Note: the PDK is modified. The flow below ran on ASAP7 with modified .lib files, in which the cells' delays, pin capacitances and power were randomly rescaled. The results are therefore not those of the original ASAP7. The other PDK files (.lef, .gds, wire RC) are unchanged.

--- config.mk ---
export PLATFORM = asap7
export DESIGN_NAME = noc_credit_rx_port
export DESIGN_NICKNAME = d
export VERILOG_FILES = /design/src/rtl/noc_pkg.sv /design/src/rtl/noc_flit_fifo.sv /design/src/rtl/noc_credit_rx_port.sv
export SDC_FILE = /design/constraint.sdc
export NUM_CORES = 1
export LEC_CHECK = 0
export ABC_AREA = 1
export BC_NLDM_LIB_FILES = /design/modified/asap7sc7p5t_AO_RVT_FF_nldm_211120.lib /design/modified/asap7sc7p5t_INVBUF_RVT_FF_nldm_220122.lib /design/modified/asap7sc7p5t_OA_RVT_FF_nldm_211120.lib /design/modified/asap7sc7p5t_SIMPLE_RVT_FF_nldm_211120.lib /design/modified/asap7sc7p5t_SEQ_RVT_FF_nldm_220123.lib
export BUFFER_PORTS_ARGS = -buffer_cell BUFx2_ASAP7_75t_R
export CAP_MARGIN = 20
export CELL_PAD_IN_SITES_DETAIL_PLACEMENT = 0
export CELL_PAD_IN_SITES_GLOBAL_PLACEMENT = 2
export CORE_ASPECT_RATIO = 1.2
export CORE_MARGIN = 1
export CORE_UTILIZATION = 25
export CORNER = BC
export CTS_BUF_LIST = BUFx8_ASAP7_75t_R
export DETAILED_ROUTE_END_ITERATION = 8
export GPL_ROUTABILITY_DRIVEN = 0
export GPL_TIMING_DRIVEN = 0
export PLACE_DENSITY = 0.56
export SYNTH_ARGS = -nofsm -noshare
export SYNTH_HDL_FRONTEND = slang
export SYNTH_SLANG_ARGS = --single-unit
--- constraint.sdc ---
# times in ps, capacitances in fF
create_clock -name clk -period 295 [get_ports clk]
set_input_delay 59 -clock clk [delete_from_list [all_inputs] [get_ports clk]]
set_output_delay 59 -clock clk [all_outputs]
set_load 5 [all_outputs]
--- src/rtl/noc_pkg.sv ---
// Shared NoC definitions: flit geometry, PE credit budget and the flit field
// layout used by the router, plus the FIFO operation encoding.
package noc_pkg;

    localparam int FLIT_W     = 20;
    localparam int PE_CREDITS = 4;
    localparam int PE_CNT_W   = $clog2(PE_CREDITS + 1);

    // Flit field layout, MSB first: dest | src | payload
    localparam int DEST_W      = 4;
    localparam int SRC_W       = 4;
    localparam int PAYLOAD_W   = 12;
    localparam int PAYLOAD_LSB = 0;
    localparam int SRC_LSB     = PAYLOAD_LSB + PAYLOAD_W;
    localparam int DEST_LSB    = SRC_LSB + SRC_W;

    typedef struct packed {
        logic [DEST_W-1:0]    dest;
        logic [SRC_W-1:0]     src;
        logic [PAYLOAD_W-1:0] payload;
    } flit_t;

    // What the FIFO does this cycle, encoded as {push, pop}
    typedef enum logic [1:0] {
        FIFO_IDLE = 2'b00,
        FIFO_POP  = 2'b01,
        FIFO_PUSH = 2'b10,
        FIFO_BOTH = 2'b11
    } fifo_op_e;

endpackage

--- src/rtl/noc_flit_fifo.sv ---
// First-word-fall-through flit FIFO: storage, wrap-around pointers and the
// occupancy counter. DEPTH need not be a power of two, so pointers wrap by
// compare-and-clear instead of natural overflow.
import noc_pkg::*;

module noc_flit_fifo #(
    parameter int FLIT_W = noc_pkg::FLIT_W,
    parameter int DEPTH  = noc_pkg::PE_CREDITS,
    parameter int CNT_W  = $clog2(DEPTH + 1)
) (
    input  logic              clk,
    input  logic              RST,
    input  logic              push,
    input  logic              pop,
    input  logic [FLIT_W-1:0] wr_data,
    output logic [FLIT_W-1:0] rd_data,
    output logic [CNT_W-1:0]  occupancy
);

    localparam int PTR_W = (DEPTH > 1) ? $clog2(DEPTH) : 1;
    localparam logic [PTR_W-1:0] LAST_PTR = PTR_W'(DEPTH - 1);

    logic [FLIT_W-1:0] mem [DEPTH];

    logic [PTR_W-1:0] wr_ptr_reg, wr_ptr_next;
    logic [PTR_W-1:0] rd_ptr_reg, rd_ptr_next;
    logic [CNT_W-1:0] occ_reg, occ_next;
    fifo_op_e         op;

    assign op = fifo_op_e'({push, pop});

    // Next-state for pointers and occupancy; simultaneous push/pop leaves the count alone
    always_comb begin
        wr_ptr_next = wr_ptr_reg;
        rd_ptr_next = rd_ptr_reg;
        occ_next    = occ_reg;
        if (push) begin
            wr_ptr_next = (wr_ptr_reg == LAST_PTR) ? '0 : wr_ptr_reg + 1'b1;
        end
        if (pop) begin
            rd_ptr_next = (rd_ptr_reg == LAST_PTR) ? '0 : rd_ptr_reg + 1'b1;
        end
        case (op)
            FIFO_PUSH: occ_next = occ_reg + 1'b1;
            FIFO_POP:  occ_next = occ_reg - 1'b1;
            default:   occ_next = occ_reg;
        endcase
    end

    // Pointer and occupancy registers; reset discards whatever is held
    always_ff @(posedge clk) begin
        if (RST) begin
            wr_ptr_reg <= '0;
            rd_ptr_reg <= '0;
            occ_reg    <= '0;
        end else begin
            wr_ptr_reg <= wr_ptr_next;
            rd_ptr_reg <= rd_ptr_next;
            occ_reg    <= occ_next;
        end
    end

    // Per-entry storage write; contents are deliberately left alone on reset
    for (genvar gi = 0; gi < DEPTH; gi++) begin : g_entry
        always_ff @(posedge clk) begin
            if (push && (wr_ptr_reg == PTR_W'(gi))) begin
                mem[gi] <= wr_data;
            end
        end
    end

    assign rd_data   = mem[rd_ptr_reg];
    assign occupancy = occ_reg;

endmodule

--- src/rtl/noc_credit_rx_port.sv ---
// Receive side of the credit-based PE<->router link. Buffers incoming flits
// in a FWFT FIFO, returns one registered credit pulse per flit consumed and
// flags (stickily) any flit that arrives with no room left.
import noc_pkg::*;

module noc_credit_rx_port #(
    parameter int FLIT_W = noc_pkg::FLIT_W,
    parameter int DEPTH  = noc_pkg::PE_CREDITS,
    parameter int CNT_W  = $clog2(DEPTH + 1)
) (
    input  logic              clk,
    input  logic              RST,
    input  logic [FLIT_W-1:0] datain,
    input  logic              in_valid,
    output logic              co,
    output logic [FLIT_W-1:0] dataout,
    output logic              out_valid,
    input  logic              out_ready,
    output logic [CNT_W-1:0]  occupancy,
    output logic              ovf_err
);

    logic push;
    logic pop;
    logic full;
    logic co_reg;
    logic ovf_reg;

    assign full      = (occupancy == CNT_W'(DEPTH));
    assign out_valid = (occupancy != '0);
    assign pop       = out_valid & out_ready;
    // A full buffer still accepts a flit when the head leaves in the same cycle
    assign push      = in_valid & (~full | pop);

    noc_flit_fifo #(
        .FLIT_W (FLIT_W),
        .DEPTH  (DEPTH),
        .CNT_W  (CNT_W)
    ) u_fifo (
        .clk       (clk),
        .RST       (RST),
        .push      (push),
        .pop       (pop),
        .wr_data   (datain),
        .rd_data   (dataout),
        .occupancy (occupancy)
    );

    // Credit return one cycle after each pop; sticky overflow on a dropped flit
    always_ff @(posedge clk) begin
        if (RST) begin
            co_reg  <= 1'b0;
            ovf_reg <= 1'b0;
        end else begin
            co_reg  <= pop;
            ovf_reg <= ovf_reg | (in_valid & full & ~pop);
        end
    end

    assign co      = co_reg;
    assign ovf_err = ovf_reg;

endmodule
--- asap7_excerpts/config.mk ---
# From asap7/config.mk (excerpt)
# A value set with ?= is a default, which the design's own settings replace.
export DONT_USE_CELLS          = *x1p*_ASAP7* *xp*_ASAP7*
export DONT_USE_CELLS          += SDF* ICG*
export MIN_ROUTING_LAYER       ?= M2
export MIN_CLK_ROUTING_LAYER   ?= M4
export MAX_ROUTING_LAYER       ?= M7
--- asap7_excerpts/tech.lef ---
# From asap7/lef/asap7_tech_1x_201209.lef (excerpt)
LAYER M2
  TYPE ROUTING ;
  DIRECTION HORIZONTAL ;
  WIDTH 0.018 ;
  PITCH 0.045 0.036 ;
END M2
LAYER M3
  TYPE ROUTING ;
  DIRECTION VERTICAL ;
  PITCH 0.036 ;
  WIDTH 0.018 ;
END M3
LAYER M4
  TYPE ROUTING ;
  DIRECTION HORIZONTAL ;
  PITCH 0.048 ;
  WIDTH 0.024 ;
END M4
LAYER M5
  TYPE ROUTING ;
  DIRECTION VERTICAL ;
  PITCH 0.048 ;
  WIDTH 0.024 ;
END M5
LAYER M6
  TYPE ROUTING ;
  DIRECTION HORIZONTAL ;
  PITCH 0.064 ;
  WIDTH 0.032 ;
END M6
LAYER M7
  TYPE ROUTING ;
  DIRECTION VERTICAL ;
  PITCH 0.064 ;
  WIDTH 0.032 ;
  TYPE ROUTING ;
  DIRECTION VERTICAL ;
END M7
# From asap7/lef/asap7sc7p5t_28_R_1x_220121a.lef (excerpt)
SITE asap7sc7p5t
  CLASS CORE ;
  SIZE 0.054 BY 0.270 ;
END asap7sc7p5t
--- asap7_excerpts/setRC.tcl ---
# From asap7/setRC.tcl (excerpt)
# Resistance in kohm and capacitance in fF, per um of wire. Final timing uses extracted values instead.
set_layer_rc -layer M2 -resistance 4.62311E-02 -capacitance 1.84542E-01
set_layer_rc -layer M3 -resistance 3.63251E-02 -capacitance 1.53955E-01
set_layer_rc -layer M4 -resistance 2.03083E-02 -capacitance 1.89434E-01
set_layer_rc -layer M5 -resistance 1.93005E-02 -capacitance 1.71593E-01
set_layer_rc -layer M6 -resistance 1.18619E-02 -capacitance 1.76146E-01
set_layer_rc -layer M7 -resistance 1.25311E-02 -capacitance 1.47030E-01
set_wire_rc -signal -resistance 3.23151E-02 -capacitance 1.73323E-01
set_wire_rc -clock -resistance 5.13971E-02 -capacitance 1.44549E-01
--- asap7_excerpts/modified/cells.lib ---
/* modified .lib (not the original values) */
/* An excerpt, not the whole library; the values are the modified ones that the flow read. It holds,
   for a selection of cell families, the type with the most total area after synthesis (run 1). It
   also covers part of the worst setup path after synthesis (run 1). Some of that path's arcs have
   their delay table, with only the index points near the path's slews and loads. The other tables
   are samples, cut to their first index points. All files have the units and conditions of the
   first. Everything else is left out. */
/* /design/modified/asap7sc7p5t_AO_RVT_FF_nldm_211120.lib (modified) */
library (asap7sc7p5t_AO_RVT_FF_nldm_211120) {
  delay_model : table_lookup;
  capacitive_load_unit (1,ff);
  leakage_power_unit : "1pW";
  time_unit : "1ps";
  voltage_unit : "1V";
  nom_voltage : 0.77;
  lu_table_template (delay_template_7x7_x1) {
    variable_1 : input_net_transition;
    variable_2 : total_output_net_capacitance;
  }
  power_lut_template (power_template_7x7_x1) {
    variable_1 : input_transition_time;
    variable_2 : total_output_net_capacitance;
  }
  cell (AO21x1_ASAP7_75t_R) {
    area : 0.08748;
    leakage_power () {
      value : 36.0866;
    }
    pin (Y) {
      direction : output;
      function : "(A1 * A2) + (B)";
      internal_power () {
        related_pin : "B";
        when : "(!A1 * !A2)";
        rise_power (power_template_7x7_x1) {
          index_1 ("5, 10");
          index_2 ("0.72, 1.44");
          values ( \
            "0.115844, 0.121293", \
            "0.110281, 0.114766" \
          );
        }
      }
    }
    pin (A1) {
      direction : input;
      capacitance : 0.694409;
    }
    pin (A2) {
      direction : input;
      capacitance : 0.710274;
    }
    pin (B) {
      direction : input;
      capacitance : 0.710599;
    }
  }
  cell (AOI21x1_ASAP7_75t_R) {
    area : 0.11664;
    pin (Y) {
      direction : output;
      function : "(!A1 * !B) + (!A2 * !B)";
      timing () {
        related_pin : "A2";
        timing_sense : negative_unate;
        timing_type : combinational;
        cell_rise (delay_template_7x7_x1) {
          index_1 ("10, 20, 40, 80");
          index_2 ("1.44, 2.88, 5.76");
          values ( \
            "12.049, 16.2277, 24.4856", \
            "14.4246, 18.9421, 27.2816", \
            "17.8863, 23.143, 32.4576", \
            "22.9909, 29.5684, 40.7104" \
          );
        }
      }
    }
    pin (A1) {
      direction : input;
      capacitance : 1.38856;
    }
    pin (A2) {
      direction : input;
      capacitance : 1.22054;
    }
    pin (B) {
      direction : input;
      capacitance : 1.39061;
    }
  }
}
/* /design/modified/asap7sc7p5t_INVBUF_RVT_FF_nldm_220122.lib (modified) */
library (asap7sc7p5t_INVBUF_RVT_FF_nldm_211120) {
  lu_table_template (delay_template_7x7_x1) {
    variable_1 : input_net_transition;
    variable_2 : total_output_net_capacitance;
  }
  cell (BUFx12f_ASAP7_75t_R) {
    area : 0.26244;
    leakage_power () {
      value : 271.367;
    }
    pin (Y) {
      direction : output;
      function : "A";
    }
    pin (A) {
      direction : input;
      capacitance : 2.47166;
    }
  }
  cell (BUFx6f_ASAP7_75t_R) {
    area : 0.1458;
    pin (Y) {
      direction : output;
      function : "A";
      timing () {
        related_pin : "A";
        timing_sense : positive_unate;
        timing_type : combinational;
        cell_rise (delay_template_7x7_x1) {
          index_1 ("10, 20");
          index_2 ("2.88, 5.76, 11.52");
          values ( \
            "20.1532, 22.8236, 27.4245", \
            "24.1588, 26.8602, 31.481" \
          );
        }
      }
    }
    pin (A) {
      direction : input;
      capacitance : 1.2665;
    }
  }
  cell (INVx1_ASAP7_75t_R) {
    area : 0.04374;
    leakage_power () {
      value : 13.6988;
    }
    pin (Y) {
      direction : output;
      function : "!A";
    }
    pin (A) {
      direction : input;
      capacitance : 0.60167;
    }
  }
  cell (INVx3_ASAP7_75t_R) {
    area : 0.0729;
    pin (Y) {
      direction : output;
      function : "!A";
      timing () {
        related_pin : "A";
        timing_sense : negative_unate;
        timing_type : combinational;
        cell_fall (delay_template_7x7_x1) {
          index_1 ("20, 40, 80");
          index_2 ("1.44, 2.88, 5.76");
          values ( \
            "9.6939, 13.1792, 18.511", \
            "12.0278, 16.6026, 23.7805", \
            "14.6588, 20.7618, 30.3731" \
          );
        }
      }
    }
    pin (A) {
      direction : input;
      capacitance : 1.72432;
    }
  }
}
/* /design/modified/asap7sc7p5t_OA_RVT_FF_nldm_211120.lib (modified) */
library (asap7sc7p5t_OA_RVT_FF_nldm_211120) {
  lu_table_template (delay_template_7x7_x1) {
    variable_1 : input_net_transition;
    variable_2 : total_output_net_capacitance;
  }
  cell (OAI21x1_ASAP7_75t_R) {
    area : 0.11664;
    leakage_power () {
      value : 48.5345;
    }
    pin (Y) {
      direction : output;
      function : "(!A1 * !A2) + (!B)";
      timing () {
        related_pin : "A1";
        timing_sense : negative_unate;
        timing_type : combinational;
        cell_rise (delay_template_7x7_x1) {
          index_1 ("5, 10, 20");
          index_2 ("0.72, 1.44, 2.88");
          values ( \
            "13.4184, 16.7905, 23.3147", \
            "16.068, 19.3871, 25.9313", \
            "20.4897, 24.5951, 31.6052" \
          );
        }
      }
    }
    pin (A1) {
      direction : input;
      capacitance : 1.11529;
    }
    pin (A2) {
      direction : input;
      capacitance : 0.971028;
    }
    pin (B) {
      direction : input;
      capacitance : 1.241;
    }
  }
}
/* /design/modified/asap7sc7p5t_SIMPLE_RVT_FF_nldm_211120.lib (modified) */
library (asap7sc7p5t_SIMPLE_RVT_FF_nldm_250407) {
  lu_table_template (delay_template_7x7) {
    variable_1 : input_net_transition;
    variable_2 : total_output_net_capacitance;
  }
  power_lut_template (power_template_7x7) {
    variable_1 : input_transition_time;
    variable_2 : total_output_net_capacitance;
  }
  cell (AND3x1_ASAP7_75t_R) {
    area : 0.08748;
    cell_leakage_power : 33.5308;
    leakage_power () {
      value : 33.5308;
    }
    pin (Y) {
      direction : output;
      function : "(A * B * C)";
      timing () {
        related_pin : "A";
        timing_sense : positive_unate;
        timing_type : combinational;
        cell_rise (delay_template_7x7) {
          index_1 ("40, 80");
          index_2 ("0.72, 1.44");
          values ( \
            "31.6333, 35.2118", \
            "38.2082, 41.8235" \
          );
        }
      }
    }
    pin (A) {
      direction : input;
      capacitance : 0.581457;
    }
    pin (B) {
      direction : input;
      capacitance : 0.545078;
    }
    pin (C) {
      direction : input;
      capacitance : 0.574421;
    }
  }
  cell (NAND2x1_ASAP7_75t_R) {
    area : 0.08748;
    cell_leakage_power : 27.7487;
    leakage_power () {
      value : 27.7487;
    }
    pin (Y) {
      direction : output;
      function : "(!A) + (!B)";
    }
    pin (A) {
      direction : input;
      capacitance : 1.18688;
    }
    pin (B) {
      direction : input;
      capacitance : 1.1886;
    }
  }
  cell (NAND2x2_ASAP7_75t_R) {
    area : 0.1458;
    pin (Y) {
      direction : output;
      function : "(!A) + (!B)";
      timing () {
        related_pin : "B";
        timing_sense : negative_unate;
        timing_type : combinational;
        cell_rise (delay_template_7x7) {
          index_1 ("40, 80");
          index_2 ("1.44, 2.88");
          values ( \
            "14.9525, 18.9843", \
            "20.4312, 25.7501" \
          );
        }
      }
    }
    pin (A) {
      direction : input;
      capacitance : 2.309;
    }
    pin (B) {
      direction : input;
      capacitance : 2.44394;
    }
  }
  cell (NOR2x1_ASAP7_75t_R) {
    area : 0.08748;
    cell_leakage_power : 18.8079;
    leakage_power () {
      value : 18.8079;
    }
    pin (Y) {
      direction : output;
      function : "(!A * !B)";
      timing () {
        related_pin : "B";
        timing_sense : negative_unate;
        timing_type : combinational;
        cell_fall (delay_template_7x7) {
          index_1 ("10, 20, 40");
          index_2 ("0.72, 1.44");
          values ( \
            "8.51249, 10.8868", \
            "10.5723, 13.7118", \
            "13.3394, 17.4203" \
          );
        }
      }
      internal_power () {
        related_pin : "B";
        rise_power (power_template_7x7) {
          index_1 ("5, 10, 20");
          index_2 ("0.72, 1.44, 2.88");
          values ( \
            "0.454566, 0.465071, 0.47352", \
            "0.442886, 0.451598, 0.463079", \
            "0.440822, 0.445243, 0.452565" \
          );
        }
      }
    }
    pin (A) {
      direction : input;
      capacitance : 1.02407;
    }
    pin (B) {
      direction : input;
      capacitance : 1.03794;
    }
  }
  cell (OR2x2_ASAP7_75t_R) {
    area : 0.08748;
    cell_leakage_power : 79.0313;
    leakage_power () {
      value : 79.0313;
    }
    pin (Y) {
      direction : output;
      function : "(A) + (B)";
      timing () {
        related_pin : "A";
        timing_sense : positive_unate;
        timing_type : combinational;
        cell_rise (delay_template_7x7) {
          index_1 ("5, 10");
          index_2 ("1.44, 2.88");
          values ( \
            "24.2823, 28.2863", \
            "26.9355, 30.9291" \
          );
        }
      }
    }
    pin (A) {
      direction : input;
      capacitance : 0.643013;
    }
    pin (B) {
      direction : input;
      capacitance : 0.640687;
    }
  }
  cell (XNOR2x2_ASAP7_75t_R) {
    area : 0.16038;
    cell_leakage_power : 63.2897;
    leakage_power () {
      value : 63.2897;
    }
    pin (Y) {
      direction : output;
      function : "(A * B) + (!A * !B)";
      timing () {
        related_pin : "A";
        timing_sense : non_unate;
        timing_type : combinational;
        cell_rise (delay_template_7x7) {
          index_1 ("5, 10, 20");
          index_2 ("1.44, 2.88");
          values ( \
            "25.0897, 27.8333", \
            "26.4877, 29.2378", \
            "28.9346, 31.6812" \
          );
        }
      }
    }
    pin (A) {
      direction : input;
      capacitance : 1.00648;
    }
    pin (B) {
      direction : input;
      capacitance : 0.943336;
    }
  }
}
/* /design/modified/asap7sc7p5t_SEQ_RVT_FF_nldm_220123.lib (modified) */
library (asap7sc7p5t_SEQ_RVT_FF_nldm_220123) {
  lu_table_template (delay_template_7x7) {
    variable_1 : input_net_transition;
    variable_2 : total_output_net_capacitance;
  }
  power_lut_template (passive_power_template_7x1) {
    variable_1 : input_transition_time;
  }
  cell (DFFHQNx1_ASAP7_75t_R) {
    area : 0.2916;
    leakage_power () {
      value : 75.349;
    }
    pin (QN) {
      direction : output;
      function : "IQN";
      timing () {
        related_pin : "CLK";
        timing_sense : non_unate;
        timing_type : rising_edge;
        cell_fall (delay_template_7x7) {
          index_1 ("5, 10");
          index_2 ("2.88, 5.76, 11.52");
          values ( \
            "69.4144, 84.2106, 108.889", \
            "71.9686, 86.7632, 111.417" \
          );
        }
      }
    }
    pin (CLK) {
      direction : input;
      capacitance : 0.52723;
      internal_power () {
        when : "(!D * !QN)";
        fall_power (passive_power_template_7x1) {
          index_1 ("5, 10, 20");
          values ( \
            "0.554753, 0.550275, 0.54629" \
          );
        }
      }
    }
    pin (D) {
      direction : input;
      capacitance : 0.627563;
    }
    ff (IQN,IQNN) {
      clocked_on : "CLK";
      next_state : "!D";
    }
  }
}
(results with the modified .lib)
# == Yosys cells after proc, flatten, opt, wreduce, memory -nomap -nowiden ==
# Memories as Yosys holds them, arrays and structs flattened. A register that Yosys moved wholly into a read port is not among the register bits.
# Cells that the tools add are included.
# totals
register_bits,9
romBits,0
output_inout_bits,26
mem_bits_rw,80
input_bits,24
word_cells,57
memories,1
latch_bits,0
# mem_list
memory,depth,width,rd,rd_ports_with_merged_regs,wr,line_no,rtl
u_fifo.mem,4,20,1,1,1,noc_flit_fifo.sv:23,logic [FLIT_W-1:0] mem [DEPTH];
# op_classes
div_mod_pow,0
eq_ne,7
n_mul,0
magnitude_cmp,0
shift,0
reduce_logical,10
muxes,22
add_sub_neg,4
bitwise_logic,8
# ops
operator,n
2-to-1 mux 20 bit,3
OR reduction 20 bit,3
2-to-1 mux 2 bit,7
2-to-1 mux 1 bit,11
"equality test 2 bit, second input constant",4
one-hot mux 3 bit (2 select lines),1
"adder 2 x 1 -> 2 bit, second input constant",2
AND 1 bit,4
"equality test 2 x 1 -> 1 bit, second input constant",2
logical AND 1 bit,4
"adder 3 x 1 -> 3 bit, second input constant",1
"equality test 3 bit, second input constant",1
nonzero test 3 bit,1
"subtractor 3 x 1 -> 3 bit, second input constant",1
zero test 2 bit,1
NOT 1 bit,2
bitwise OR 1 bit,2
nonzero test 2 bit,1

# == Logic depth before layout (Yosys ltp) ==
# Gate-level depths: netlist (run 1).
# logic_depth
word_depth,11
depth_mapped,9
ltp_nobuf,8

# == Hierarchy ==
# A second synthesis (run 1) with hierarchy kept.
# unflattened
cells_unflattened,442
area_unflattened_um2,61.819
# modules_own_cells
module,seq_area_each_um2,cells_per_inst,instances,area_each_um2
noc_flit_fifo,25.952,425,1,59.836
noc_credit_rx_port,0.583,17,1,1.983

# == Least setup slack after synthesis (run 1) ==
# No wires, ideal clock.
# synth_path
path_type,register -> register
from,register u_fifo.occ_reg[1] (netlist: u_fifo.occupancy[1])
to,memory u_fifo.mem[0][0]
t_required_ps,271.5
path_stages_with_launch,9
arrival_ps,258.1
n_path_buf,2
period_less_slack_ps,281.6
setup_ps,23.5
slack_ps,13.4
path_cell_list,DFFHQNx1 NAND2x2 INVx3 AOI21x1 AND3x1 BUFx6f BUFx12f NOR2x1 AOI21x1
# synth_between
elab_chain_len,11
word_cells_on_any_way,29
cone_classes,1 x eq/ne; 16 x mux; 4 x bitwise; 8 x reduce/logical
# synth_rtl
item,line_no,rtl
start: declaration,noc_flit_fifo.sv:27,"logic [CNT_W-1:0] occ_reg, occ_next;"
start signal: assignment,noc_flit_fifo.sv:59,occ_reg <= occ_next;
nonzero test 3 bit / equality test 3 bit (equally long branches),"noc_credit_rx_port.sv:30, noc_credit_rx_port.sv:29",
AND 1 bit / NOT 1 bit (equally long branches),"noc_credit_rx_port.sv:31, noc_credit_rx_port.sv:33",
bitwise OR 1 bit (*),noc_credit_rx_port.sv:33,assign push = in_valid & (~full | pop);
AND 1 bit (*),noc_credit_rx_port.sv:33,
logical AND 1 bit,noc_flit_fifo.sv:66,if (push && (wr_ptr_reg == PTR_W'(gi))) begin
2-to-1 mux 1 bit,noc_flit_fifo.sv:66,
2-to-1 mux 1 bit (not written as such),noc_flit_fifo.sv:67,mem[gi] <= wr_data;
OR reduction 20 bit (no line),-,
2-to-1 mux 2 bit (no line) / 2-to-1 mux 1 bit (equally long branches) (3 in a row),-,
end: declaration,noc_flit_fifo.sv:23,
# Mark *: on every way between the ends. The rest lies on a longest branch, timed or not.

# == Use of the excerpt's cells after synthesis (run 1) ==
# synth_cells_by_type
cell_type,n,total_area_um2
DFFHQNx1,91,26.536
AO21x1,122,10.673
NOR2x1,94,8.223
AOI21x1,43,5.016
INVx1,73,3.193
NAND2x1,26,2.274
BUFx12f,4,1.050
BUFx6f,7,1.021
AND3x1,6,0.525
OR2x2,2,0.175
XNOR2x2,1,0.160
NAND2x2,1,0.146
OAI21x1,1,0.117
INVx3,1,0.073
types not in the excerpt (8),29,2.872
all cells,501,62.052

# == Slew, load and delay along the worst setup path after synthesis (run 1) ==
# No wires, ideal clock.
# synth_path_start
path_type,register -> register
launch_clk_at_ps,0.0
# synth_arcs
cell_type,arc,edges,input_transition_ps,fanout,load_cap_fF,cell_delay_ps,out_arrival_ps
DFFHQNx1,CLK -> QN,rise -> fall,0.0,4,5.49,80.3,80.3
NAND2x2,B -> Y,fall -> rise,61.7,2,2.76,22.3,102.6
INVx3,A -> Y,rise -> fall,25.4,4,4.23,16.8,119.4
AOI21x1,A2 -> Y,fall -> rise,20.5,6,5.40,26.3,145.7
AND3x1,A -> Y,rise -> rise,45.2,1,1.27,35.2,180.9
BUFx6f,A -> Y,rise -> rise,17.8,4,7.01,27.0,207.9
BUFx12f,A -> Y,rise -> rise,16.8,10,10.38,26.0,234.0
NOR2x1,B -> Y,rise -> fall,15.7,1,1.39,12.3,246.3
AOI21x1,B -> Y,fall -> rise,17.2,1,0.63,11.8,258.1
# synth_path_end
arrival_ps,258.1
t_required_ps,271.5
slack_ps,13.4

(results with the modified .lib)
==> results.txt, run 1 <==
* Largest net degree at the start of global routing: 17
- GR Util All Layers: under 10%
- Area after DPL: about 69 um^2
- Final hold analysis gives a worst-case slack of ~4.5 ps.
- Type of the worst setup path: reg -> out
- Per-cell via count in the routed design: 5.83
* First-pass GRT wire length: approximately 2200 um
* Clock sink count: 91
* Required time at the endpoint of the critical path: between 200 and 250 ps
- STA classifies the critical path endpoint as an output port.
- The netlist uses 22 different library cells.
* CP Data Arrival Time: between 300 and 400 ps
- Clk root buf: BUFx8_ASAP7_75t_R
- For this run the aggregate overflow at the end of global routing stands at 0.
* Final core area utilization: between 30% and 40%
- Post-Place Worst Slack: -16.6 ps
- Yosys top cell area share: around 43%
- First-pass detailed-route iteration total: 3
- Share of flip-flops with an asynchronous set or reset after synthesis: 0%
- Averaged over all synthesized cells, the footprint is between 0.1 and 0.15 um^2.
- Most used standard cells in the synthesized netlist: AO21x1_ASAP7_75t_R (122), NOR2x1_ASAP7_75t_R (94), DFFHQNx1_ASAP7_75t_R (91), INVx1_ASAP7_75t_R (73), AOI21x1_ASAP7_75t_R (43)
- The count of final max-slew check failures came to 0.
* Core Rows: 63
* Maximum clock path buffer count: 2
* Total CTS buffers: 9
- After routing the design area is approximately 76 um^2.
* Proportion of synthesized chip area in sequential cells: around 43%
- Setup repair after global routing missed its margin: true
- Largest cells by area after synthesis: DFFHQNx1_ASAP7_75t_R (43%), AO21x1_ASAP7_75t_R (17%), NOR2x1_ASAP7_75t_R (13%)
* Primary flip-flop cell chosen by synthesis mapping: DFFHQNx1_ASAP7_75t_R
- Counting every net in the synthesized netlist gives roughly 530.
- Cell taking the most area after synthesis: DFFHQNx1_ASAP7_75t_R
* Pin slew with the least headroom to its limit: 64.0 ps
- Maximum vdd ir drop: roughly 5.0 mV
- After technology mapping, the gate count stands at about 500.
- Post-layout nets: about 600
* Result of the run: complete, but fails checks
- Buffers added on ports: 48
* Post-route total power: 2030 uW
- The total area inside the core boundary comes to 243 um^2.
- Final hold violation count: 0
* Class of the tightest hold or removal check: in -> reg
- More flip-flops sit in one register than any other, and that register is u_fifo.mem.
- Initial Utilization: around a quarter
* Total DRC errors in the routed layout: 0
- CTS built an H-tree with a depth of 3.
- Final setup viols: 20
- For this run, the top clock speed supported by timing is 2760 MHz.
* Count of vias placed by the detailed router: ~4100
* CP startpoint kind: flop
- TritonCTS built the clock tree.
- Of the cells placed in the final design, the portion with a size suffix greater than 1 is 21.5%.
* Antenna Diode Count: 0
- In this run the worst path has a maximum fanout of 6.
* Minimum period implied by the final worst setup slack: 362 ps
- For this run, the number of Yosys warnings is 1.
- Power per Cell Area: between 20000 and 30000 mW/mm^2
* Share of the cycle needed by the critical path after routing: 123%
- Latest clock arrival within the worst-skew pair: 68 ps
- CTS clock-pin slew for the worst setup and hold paths: 24 ps
- Total die area: between 300 and 400 um^2
- AO21x1_ASAP7_75t_R is the most common cell in the netlist.
* Die outline width: approximately 16 um
- The final reports fail on negative setup slack.
- The synthesized netlist occupies a cell area of between 60 and 70 um^2.
- Skew final: 3.20 ps
- Final routed wire length divided by cell count: roughly 2.2 um
* Max reg flops: 80
- Number of global-route vias before repair: about 4000
- Final Routed Wirelength: 1530 um
- Detailed placement ended at an HPWL of roughly 970 um.
- Static power due to leakage: 0.0219 uW
- Antenna violation net count after detailed routing: 0
- Synthesized flop and latch total: a little over 90
- Max-cap viol count: 0
* Boundary Pins: 50
- Compared with the post-synthesis result, the final layout area differs by 21.9%.
- Slew margin rel.: roughly 80%
* PnR worst setup slack: -66.9 ps
- DRC marker count from the first detailed-route iteration: 47
- Die height: about 19 um
-- worst max-delay path: stages (launching register included) --
cell and delay [ps]:
DFFHQNx1_ASAP7_75t_R 85, INVx3_ASAP7_75t_R 31, BUFx6f_ASAP7_75t_R 36, AO21x1_ASAP7_75t_R 20, AO21x1_ASAP7_75t_R 20, NAND2x1_ASAP7_75t_R 14, BUFx6f_ASAP7_75t_R 26
-- power breakdown --
part | switching, uW | total (uW) | leakage, uW | internal, uW
Clock | 191 | 324 | 0.000957 | 133
Combinational | 538 | 990 | 0.0140 | 452
Sequential | 117 | 717 | 0.00688 | 600
Total | 847 | 2030 | 0.0219 | 1180
-- placed cells by master, fill, tap and decap left out --
master	Yosys	final
AND3x1_ASAP7_75t_R	6	6
AO21x1_ASAP7_75t_R	122	122
AOI21x1_ASAP7_75t_R	43	43
BUFx12f_ASAP7_75t_R	4	8
BUFx2_ASAP7_75t_R	14	32
BUFx3_ASAP7_75t_R	4	16
BUFx4f_ASAP7_75t_R	4	7
BUFx6f_ASAP7_75t_R	7	31
BUFx8_ASAP7_75t_R	0	9
CKINVDCx5p33_ASAP7_75t_R	0	1
DFFHQNx1_ASAP7_75t_R	91	90
DFFHQNx2_ASAP7_75t_R	0	1
INVx1_ASAP7_75t_R	73	70
INVx2_ASAP7_75t_R	0	2
INVx3_ASAP7_75t_R	1	2
INVx4_ASAP7_75t_R	0	1
INVx5_ASAP7_75t_R	0	3
INVx6_ASAP7_75t_R	0	2
NAND2x1_ASAP7_75t_R	26	25
NAND2x2_ASAP7_75t_R	1	2
NAND3x1_ASAP7_75t_R	1	1
NOR2x1_ASAP7_75t_R	94	94
NOR2x2_ASAP7_75t_R	2	2
NOR3x1_ASAP7_75t_R	2	2
OA21x2_ASAP7_75t_R	1	1
OAI21x1_ASAP7_75t_R	1	1
OR2x2_ASAP7_75t_R	2	2
XNOR2x2_ASAP7_75t_R	1	1
XOR2x2_ASAP7_75t_R	1	1
-- cell families (layout without fill, tap and decap cells) --
logic type,after synthesis,after routing,share of synthesized area [%]
AOI/OAI and AO/OA,167,167,25.6
xor gates and xnor gates,2,2,0.517
buffers and inverters,107,184,11.6
DFF,91,91,42.8
and+or+nand+nor,134,134,19.5
-- worst paths after layout --
path                                     endpoint  slack [ps]                  from  depth (start not counted)
worst max register to register   u_fifo.mem[0][1]           5   u_fifo.occupancy[1]                          8
worst min-delay path            u_fifo.mem[3][11]           5            datain[11]                          2
worst min register to register               flop          69  u_fifo.rd_ptr_reg[1]                          2
worst max-delay path                  dataout[15]         -67                  flop                          6
-- metrics by stage --
stage / instances / TNS, ps
2_1_floorplan: 501 / 0
3_3_place_gp: 675 / -579
3_5_place_dp: 675 / -730
4_1_cts: 693 / -1333
5_1_grt: 704 / -1604
6_report: 704 / -1294
-- per-layer routing --
layer	wire, um	up-vias	track usage, %
M7	0	-	0
M6	0	0	0
M5	46	0	2.10
M4	62	37	1.27
M3	768	145	12.3
M2	653	2205	12.7
M1	-	1719	-
-- cell type report --
cell class	instances	area [um^2]
inverter	74	3.34
fill	1179	168
multi-input combinational	303	28.4
sequential	91	26.6
timing repair buffer	61	6.79
buffer	33	4.37
clock inverter	7	0.933
clock buffer	9	1.57
tap	126	3.67
-- what timing repair did --
item	in CTS	in global routing
gates resized for setup	54	28
hold buffers	0	0
setup buffers	2	4
setup endpoints to repair	94	91
gates cloned	0	7
pin swaps	9	4
(Power assumes the default switching activity.)
==> run 2: changes to the inputs <==
--- a/config.mk
+++ b/config.mk
@@ -20,6 +20,7 @@
 export GPL_ROUTABILITY_DRIVEN = 0
 export GPL_TIMING_DRIVEN = 0
 export PLACE_DENSITY = 0.56
+export SETUP_SLACK_MARGIN = 15.0
 export SYNTH_ARGS = -nofsm -noshare
 export SYNTH_HDL_FRONTEND = slang
 export SYNTH_SLANG_ARGS = --single-unit
(results with the modified .lib)
==> run 2 against run 1 <==
Against the previous run:
- the run still ends with negative setup slack unresolved
- combinational power is 11% higher
- non-clock buffer count is 10 higher
- clock skew is 1.2 ps higher
- final area is 7.1% higher
- via count is 2.6% higher
- cell count is 1.3% higher
- sequential share of layout area is 2.3 points lower
- flip-flop and latch count stayed put
- fmax is 0.57% higher
- hold slack better by 0.12 ps
==> results.txt, run 2 (synthesis gave the netlist of run 1 again) <==
* Result of the run: complete, but fails checks (unchanged)
- Failing checks: negative setup slack (unchanged)
- H-tree levels: 3 (unchanged)
- Initial Utilization: 25.5% (unchanged)
- Area of combinational cells with multiple inputs: 32.3 um^2 (was 28.4 um^2)
- Fraction of layout cells with a size suffix above 1: 34.1% (was 21.5%)
- Count of vias placed by the detailed router: 4212 (was 4106)
- Wire length on M4: 75 um (was 62 um)
* Final hold violation count: 0 (unchanged)
- The hold path endpoint is u_fifo.mem[1][13] (was u_fifo.mem[3][11]).
- The most common cell after layout, fill and taps aside is AO21x1_ASAP7_75t_R (unchanged).
* Core Rows: 63 (unchanged)
* Skew final: 4.43 ps (was 3.20 ps)
* Antenna violation net count after detailed routing: 0 (unchanged)
* DRC marker count from the first detailed-route iteration: 69 (was 47)
- Total congestion overflow: 0 (unchanged)
- CP startpoint kind: flop (unchanged)
* PnR worst setup slack: -64.9 ps (was -66.9 ps)
- Crit-path max cell delay: 88 ps (was 85 ps)
- The layout filler cell count was 1167 (was 1179).
* Share of the cycle needed by the critical path after routing: 122% (was 123%)
- Die height: 19.3 um (unchanged)
* Cells after DPL: 675 (unchanged)
- Buffers added on ports: 48 (unchanged)
* CTS clock-pin slew for the worst setup and hold paths: 23 ps (was 24 ps)
- Total die area: 315 um^2 (unchanged)
* Maximum clock path buffer count: 2 (unchanged)
- The count of hold buffers inserted by post-cts repair was 0 (unchanged).
- The actual slew at the worst max-slew pin is 61.2 ps (was 64.0 ps).
- The sum of net half-perimeters after detailed placement is 974 um (was 967 um).
* Synthesis-to-layout area growth: 30.5% (was 21.9%)
* Required time at the endpoint of the critical path: 236 ps (about the same)
- GR Util All Layers: 6.01% (was 5.85%)
- Cell breakdown of the critical path: INVx4 -> BUFx6f -> AO21x1 -> AO21x1 -> NAND2x1 -> BUFx6f (was INVx3 -> BUFx6f -> AO21x1 -> AO21x1 -> NAND2x1 -> BUFx6f)
- The width of the die is 16.4 um (unchanged).
- The worst vdd rail ir drop was 4.79 mV (was 5.05 mV).
- The relative slew slack is 80.9% (was 80.0%).
- The routed length on M3 came to 808 um (was 768 um).
* Post-route non-filler standard cell count: 713 (was 704)
- Max reg flops: 80 (unchanged)
- Setup repair after global routing missed its margin: true (unchanged).
- The layout net count is 607 (was 597).
* Minimum period implied by the final worst setup slack: 360 ps (was 362 ps)
- The cell area power density is 26400 mW/mm^2 (was 26900 mW/mm^2).
- Static power due to leakage: 0.0246 uW (was 0.0219 uW)
- CP Data Arrival Time: 301 ps (was 303 ps)
* Class of the tightest hold or removal check: in -> reg (unchanged)
- Worst hold start: datain[13] (was datain[11])
- Clk root buf: BUFx8_ASAP7_75t_R (unchanged)
* Worst-case register-to-register setup slack: -4 ps (was 5 ps)
- The top register by number of flip-flops is u_fifo.mem (unchanged).
- Sum of negative setup slack: -1248 ps (was -1294 ps)
- The setup slack after placement was -17.6 ps (was -16.6 ps).
- Commonest non-fill, non-tap cells in the layout: AO21x1_ASAP7_75t_R (122), DFFHQNx1_ASAP7_75t_R (89), INVx1_ASAP7_75t_R (71) (was AO21x1_ASAP7_75t_R (122), NOR2x1_ASAP7_75t_R (94), DFFHQNx1_ASAP7_75t_R (90)).
- Cell depth of the worst hold path: 2 (unchanged)
* Per-cell via count in the routed design: 5.91 (was 5.83)
* Boundary Pins: 50 (unchanged)
- First-pass GRT wire length: 2250 um (was 2180 um)
- Antenna Diode Count: 0 (unchanged)
- The peak clock frequency supported by timing is 2780 MHz (was 2760 MHz).
* CP max-delay cell: DFFHQNx2_ASAP7_75t_R (was DFFHQNx1_ASAP7_75t_R)
- Final worst hold slack: 4.63 ps (was 4.51 ps)
- M2 layer wirelength in the final routing: 639 um (was 653 um)
- The first-pass detailed-route iteration total came to 2 (was 3).
- Core area: 243 um^2 (unchanged)
* Final routed wire length divided by cell count: 2.20 um (was 2.17 um)
- Largest net degree at the start of global routing: 15 (was 17)
* R2r startpoint: u_fifo.occupancy[0] (was u_fifo.occupancy[1])
- CP max FO: 6 (unchanged)
- The CTS tree was done (unchanged).
- Register area: 26.6 um^2 (about the same)
* Latest clock arrival within the worst-skew pair: 69 ps (was 68 ps)
- The logic depth of the worst register-to-register path is 10 (was 8).
- The remaining design rule violation count was 0 (unchanged).
* Clock sink count: 91 (unchanged)
- Reg2Reg Capture Point: u_fifo.mem[3][17] (was u_fifo.mem[0][1])
- The element type at the critical path end was an output port (unchanged).
- Slew Limit Fails: 0 (unchanged)
- The type of the setup path with the least slack is reg -> out (unchanged).
- The total length of routed wires came to 1570 um (was 1530 um).
- The number of global-route vias before repair was 4070 (was 4039).
* Final setup viols: 31 (was 20)
- Total CTS buffers: 9 (unchanged)
* Max-cap viol count: 0 (unchanged)
-- run 2: what timing repair did --
item                                    in CTS  in global routing
setup buffers                                5                  9
gates cloned                                 3                  8
pin swaps                                    5                  7
endpoints found under the setup margin     104                102
resized for setup                           81                 95
-- run 2: worst max-delay path by stage --
stage,from,to,cells after the start
6_report,flop,dataout[6],6
5_1_grt,flop,dataout[6],6
4_1_cts,flop,dataout[9],6
3_5_place_dp,flop,dataout[9],6
3_3_place_gp,flop,dataout[9],6
2_1_floorplan,u_fifo.occupancy[0],u_fifo.mem[0][0],9
-- run 2: metrics by stage --
stage          util [%]  total power [uW]  area (um^2)
6_report           33.3              2140         81.0
5_1_grt            33.3              2220         81.0
4_1_cts            30.6              2030         74.5
3_5_place_dp       28.4              1600         69.2
3_3_place_gp       28.4              1590         69.2
2_1_floorplan         -              1440         62.1
-- run 2: report_power, final --
| group | internal (uW) | leakage [uW] | switching (uW) |
|---|---|---|---|
| Combinational | 515 | 0.0169 | 584 |
| Sequential | 600 | 0.00690 | 137 |
| Clock | 128 | 0.000856 | 177 |
-- run 2: worst max-delay path, delay by kind of cell, from the launching register on --
| family | cells | cell delay (ps) |
|---|---|---|
| flops | 1 | 88 |
| buf+inv | 3 | 87 |
| compound gates | 2 | 41 |
| simple gates | 1 | 14 |
-- run 2: metal layers --
metal,vias to the layer above,share of wire (%),track usage (%)
M5,0,3.0,2.03
M1,1738,-,-
M7,-,0,0
M2,2293,41,12.8
M6,0,0,0
M3,144,51,12.7
M4,37,4.8,1.56
-- run 2: layout make-up --
| class | instances | area share [%] |
|---|---|---|
| clock inverter | 6 | 0.594 |
| buffer | 31 | 5.63 |
| multi-input combinational | 303 | 39.9 |
| clock buffer | 9 | 1.94 |
| sequential | 91 | 32.8 |
| inverter | 74 | 4.14 |
| tap | 126 | 4.54 |
| timing repair buffer | 73 | 10.5 |
==> run 3: changes to the inputs <==
--- a/config.mk
+++ b/config.mk
@@ -5,14 +5,13 @@
 export SDC_FILE = /design/constraint.sdc
 export NUM_CORES = 1
 export LEC_CHECK = 0
-export ABC_AREA = 1
 export BC_NLDM_LIB_FILES = /design/modified/asap7sc7p5t_AO_RVT_FF_nldm_211120.lib /design/modified/asap7sc7p5t_INVBUF_RVT_FF_nldm_220122.lib /design/modified/asap7sc7p5t_OA_RVT_FF_nldm_211120.lib /design/modified/asap7sc7p5t_SIMPLE_RVT_FF_nldm_211120.lib /design/modified/asap7sc7p5t_SEQ_RVT_FF_nldm_220123.lib
 export BUFFER_PORTS_ARGS = -buffer_cell BUFx2_ASAP7_75t_R
 export CAP_MARGIN = 20
 export CELL_PAD_IN_SITES_DETAIL_PLACEMENT = 0
 export CELL_PAD_IN_SITES_GLOBAL_PLACEMENT = 2
 export CORE_ASPECT_RATIO = 1.2
-export CORE_MARGIN = 1
+export CORE_MARGIN = 1.2
 export CORE_UTILIZATION = 25
 export CORNER = BC
 export CTS_BUF_LIST = BUFx8_ASAP7_75t_R
(results with the modified .lib)
==> run 3 against run 2 <==
Against the previous run:
- the flow still finishes with violations (negative setup slack)
- combinational power down 59%
- die area grew 5.6%
- clock-buffer cell count stayed put
- utilization shrank 1.2 points
- fmax decreased by 2.4%
- setup slack worse by 8.7 ps
- final area decreased by 2.8%
- largest cell class unchanged
==> results.txt, run 3 <==
- Minimum period implied by the final worst setup slack: 369 ps (was 360 ps)
- Share of flip-flops with an asynchronous set or reset after synthesis: 0% (unchanged)
* Synthesis-to-layout area growth: 25.5% (was 30.5%)
- Fraction of layout cells with a size suffix above 1: 43.0% (was 34.1%)
* Failing checks: negative setup slack (unchanged)
* Number of global-route vias before repair: 4215 (was 4070)
- Category of the worst setup path capture point: output port (unchanged)
* R2r startpoint: u_fifo.occupancy[1] (was u_fifo.occupancy[0])
* CP max FO: 10 (was 6)
* First-pass GRT wire length: 2310 um (was 2250 um)
* Post-Place Worst Slack: -33.8 ps (was -17.6 ps)
- Post-route total power: 1370 uW (was 2140 uW)
- Most used standard cells in the synthesized netlist: DFFHQNx1_ASAP7_75t_R (91), INVx1_ASAP7_75t_R (72), NAND2x1_ASAP7_75t_R (64), AO21x1_ASAP7_75t_R (61), NOR2x1_ASAP7_75t_R (47) (was AO21x1_ASAP7_75t_R (122), NOR2x1_ASAP7_75t_R (94), DFFHQNx1_ASAP7_75t_R (91), INVx1_ASAP7_75t_R (73), AOI21x1_ASAP7_75t_R (43)).
- The sum of routed wire segments on M2 came to 679 um (was 639 um).
- The number of top-level pins is 50 (unchanged).
* Required time at the endpoint of the critical path: 236 ps (about the same)
- H-tree levels: 3 (unchanged)
- Commonest non-fill, non-tap cells in the layout: DFFHQNx1_ASAP7_75t_R (91), INVx1_ASAP7_75t_R (68), AO21x1_ASAP7_75t_R (61) (was AO21x1_ASAP7_75t_R (122), DFFHQNx1_ASAP7_75t_R (89), INVx1_ASAP7_75t_R (71))
- The relative slew slack is 74.2% (was 80.9%).
- The first-pass detailed-route iteration total is 3 (was 2).
- The final clock skew came to 3.20 ps (was 4.43 ps).
* Antenna violation net count after detailed routing: 0 (unchanged)
- Most used standard cell by instance count after synthesis: DFFHQNx1_ASAP7_75t_R (was AO21x1_ASAP7_75t_R)
- The combinational family with the most area after synthesis was compound AO/OA/AOI/OAI gates (unchanged).
- Buffers added on ports: 47 (was 48)
* Crit path capture: dataout[16] (was dataout[6])
- Adder-cell area share of the yosys netlist: 0% (unchanged)
- Simple-gate share of the synthesized area: 21.5% (was 19.5%)
- Number of distinct library cell variants in the gate-level netlist after synthesis: 33 (was 22)
- Fraction of the mapped netlist area in compound gates: 24.2% (was 25.6%)
- The logic depth of the worst register-to-register path is 8 (was 10).
- Syn_nets: 533 (was 525)
- Max-cap viol count: 0 (unchanged)
* Total CTS buffers: 9 (unchanged)
* Area of the mapped netlist: 62.7 um^2 (was 62.1 um^2)
* Worst-case register-to-register setup slack: 3 ps (was -4 ps)
* Highest routed layer: M5 (unchanged)
- HPWL after detailed placement: 1010 um (was 974 um)
* Type of the worst setup path: reg -> out (unchanged)
- GR Util All Layers: 5.73% (was 6.01%)
- The class of the worst hold path is in -> reg (unchanged).
- The die extent in y came to 19.8 um (was 19.3 um).
* Max reg flops: 80 (unchanged)
- The via total after detailed routing came to 4430 (was 4212).
- Clock tree from TritonCTS: done (unchanged)
- The top cell type's share of synthesized area came to 42.3% (was 42.8%).
* Pin slew with the least headroom to its limit: 82.7 ps (was 61.2 ps)
- Total congestion overflow: 0 (unchanged)
* Share of the synthesized netlist area taken by xor and xnor gates: 0.767% (was 0.517%)
- The remaining design rule violation count was 0 (unchanged).
* Final hold violation count: 0 (unchanged)
* Register with the highest flop count: u_fifo.mem (unchanged)
* M3 routed WL: 791 um (was 808 um)
- Per-cell via count in the routed design: 6.18 (was 5.91)
- The total M4 wirelength after detailed routing is 69 um (was 75 um).
- Result of the run: complete, but fails checks (unchanged)
- PnR worst setup slack: -73.6 ps (was -64.9 ps)
* CTS clock-pin slew for the worst setup and hold paths: 21 ps (was 23 ps)
- Slew Limit Fails: 0 (unchanged)
- The sink count of the clock tree is 91 (unchanged).
- CP Data Arrival Time: 310 ps (was 301 ps)
- The width of the die came to 16.9 um (was 16.4 um).
- The pin count of the biggest net entering global routing is 15 (unchanged).
* Antenna Diode Count: 0 (unchanged)
* Post-synthesis cell count: 509 (was 501)
- Largest cells by area after synthesis: DFFHQNx1_ASAP7_75t_R (42%), NAND2x1_ASAP7_75t_R (8.9%), AO21x1_ASAP7_75t_R (8.5%) (was DFFHQNx1_ASAP7_75t_R (43%), AO21x1_ASAP7_75t_R (17%), NOR2x1_ASAP7_75t_R (13%))
* Primary flip-flop cell chosen by synthesis mapping: DFFHQNx1_ASAP7_75t_R (unchanged)
- The layout net count was 611 (was 607).
- Proportion of synthesized chip area in sequential cells: 42.3% (was 42.8%)
- The yosys synthesis warning count came to 1 (unchanged).
- Cell taking the most area after synthesis: DFFHQNx1_ASAP7_75t_R (unchanged)
- Core area: 245 um^2 (was 243 um^2)
- CP startpoint kind: flop (unchanged)
* Final core area utilization: 32.1% (was 33.3%)
- Avg Inst Size Synth: 0.123 um^2 (was 0.124 um^2)
* Power per Cell Area: 17400 mW/mm^2 (was 26400 mW/mm^2)
- The CTS root buffer was BUFx8_ASAP7_75t_R (unchanged).
- Setup repair after global routing missed its margin: true (unchanged).
* Share of the cycle needed by the critical path after routing: 125% (was 122%)
- Final Routed Wirelength: 1580 um (was 1570 um)
- The peak clock frequency supported by timing was 2710 MHz (was 2780 MHz).
- The total die area was 333 um^2 (was 315 um^2).
- Latest clock arrival within the worst-skew pair: 69 ps (about the same)
- Reg2Reg Capture Point: u_fifo.mem[1][9] (was u_fifo.mem[3][17])
- Maximum vdd ir drop: 2.97 mV (was 4.79 mV)
- The register bit total from synthesis came to 91 (unchanged).
- Final routed wire length divided by cell count: 2.20 um (about the same)
* Core Rows: 63 (unchanged)
* Static power due to leakage: 0.0269 uW (was 0.0246 uW)
* Fill cell count: 1224 (was 1167)
- The most common cell after layout, fill and taps aside is DFFHQNx1_ASAP7_75t_R (was AO21x1_ASAP7_75t_R).
- DRC marker count from the first detailed-route iteration: 78 (was 69)
- Maximum clock path buffer count: 2 (unchanged)
- The total negative slack was -1413 ps (was -1248 ps).
* Final setup viols: 20 (was 31)
- Initial Utilization: 25.6% (was 25.5%)
## run 3: cell count changes after synthesis, sizes merged, moves of 3 or more
| cell | delta |
|---|---|
| NOR2 | -49 |
| BUF | +7 |
| AND3 | +20 |
| OA211 | +22 |
| AND2 | +3 |
| OR3 | +4 |
| OA21 | +43 |
| AO21 | -42 |
| AOI21 | -42 |
| NAND2 | +38 |
## run 3: power by group
part | switching (uW) | leakage, uW | internal (uW) | total (uW)
Sequential | 105 | 0.00681 | 505 | 610
Combinational | 208 | 0.0192 | 246 | 454
Clock | 176 | 0.000856 | 128 | 304
## run 3: cell families after synthesis
logic type / Yosys count
DFF: 91
AOI/OAI and AO/OA: 152
and+or+nand+nor: 151
xor gates and xnor gates: 3
buffers and inverters: 112
## run 3: critical path: stages (launching register included)
cell	delay, ps
DFFHQNx1_ASAP7_75t_R	68
BUFx6f_ASAP7_75t_R	32
BUFx4f_ASAP7_75t_R	33
NAND2x1_ASAP7_75t_R	7
OA211x2_ASAP7_75t_R	47
AO21x1_ASAP7_75t_R	20
BUFx2_ASAP7_75t_R	31
## run 3: worst min path at each step
stage,slack [ps],start,end,depth (start not counted)
3_3_place_gp,73,u_fifo.rd_ptr_reg[0],u_fifo.rd_ptr_reg[0],2
3_5_place_dp,73,u_fifo.mem[3][11],u_fifo.mem[3][11],2
2_1_floorplan,59,datain[0],u_fifo.mem[3][0],1
4_1_cts,2,RST,u_fifo.wr_ptr_reg[1],2
5_1_grt,1,RST,u_fifo.wr_ptr_reg[1],2
6_report,4,RST,u_fifo.wr_ptr_reg[1],2
## run 3: routing by layer
metal  up-vias  track usage, %
M1        1791               -
M2        2456            12.7
M3         144            12.0
M4          39            1.60
M5           0            1.45
M6           0               0
M7           -               0
## run 3: through the flow
stage,cells,hold slack [ps],instance area (um^2)
floorplan,509,58.5,62.8
global placement,682,72.9,69.9
detailed placement,682,73.1,69.9
CTS,708,1.91,74.4
global route,717,1.24,78.7
finish,717,3.90,78.7
## run 3: cell type report
class	instances	area, um^2	share of cell area (%)
buffer	40	5.70	7.24
multi-input combinational	306	31.0	39.3
sequential	91	26.5	33.7
tap	126	3.67	4.67
clock inverter	6	0.481	0.611
clock buffer	9	1.57	2.00
inverter	72	3.30	4.18
timing repair buffer	67	6.50	8.26
## run 3: repair_timing
item	CTS	global route
hold buffers	0	0
pin swaps	5	15
setup endpoints to repair	84	106
resized for setup	59	79
gates cloned	6	6
setup buffers	5	3
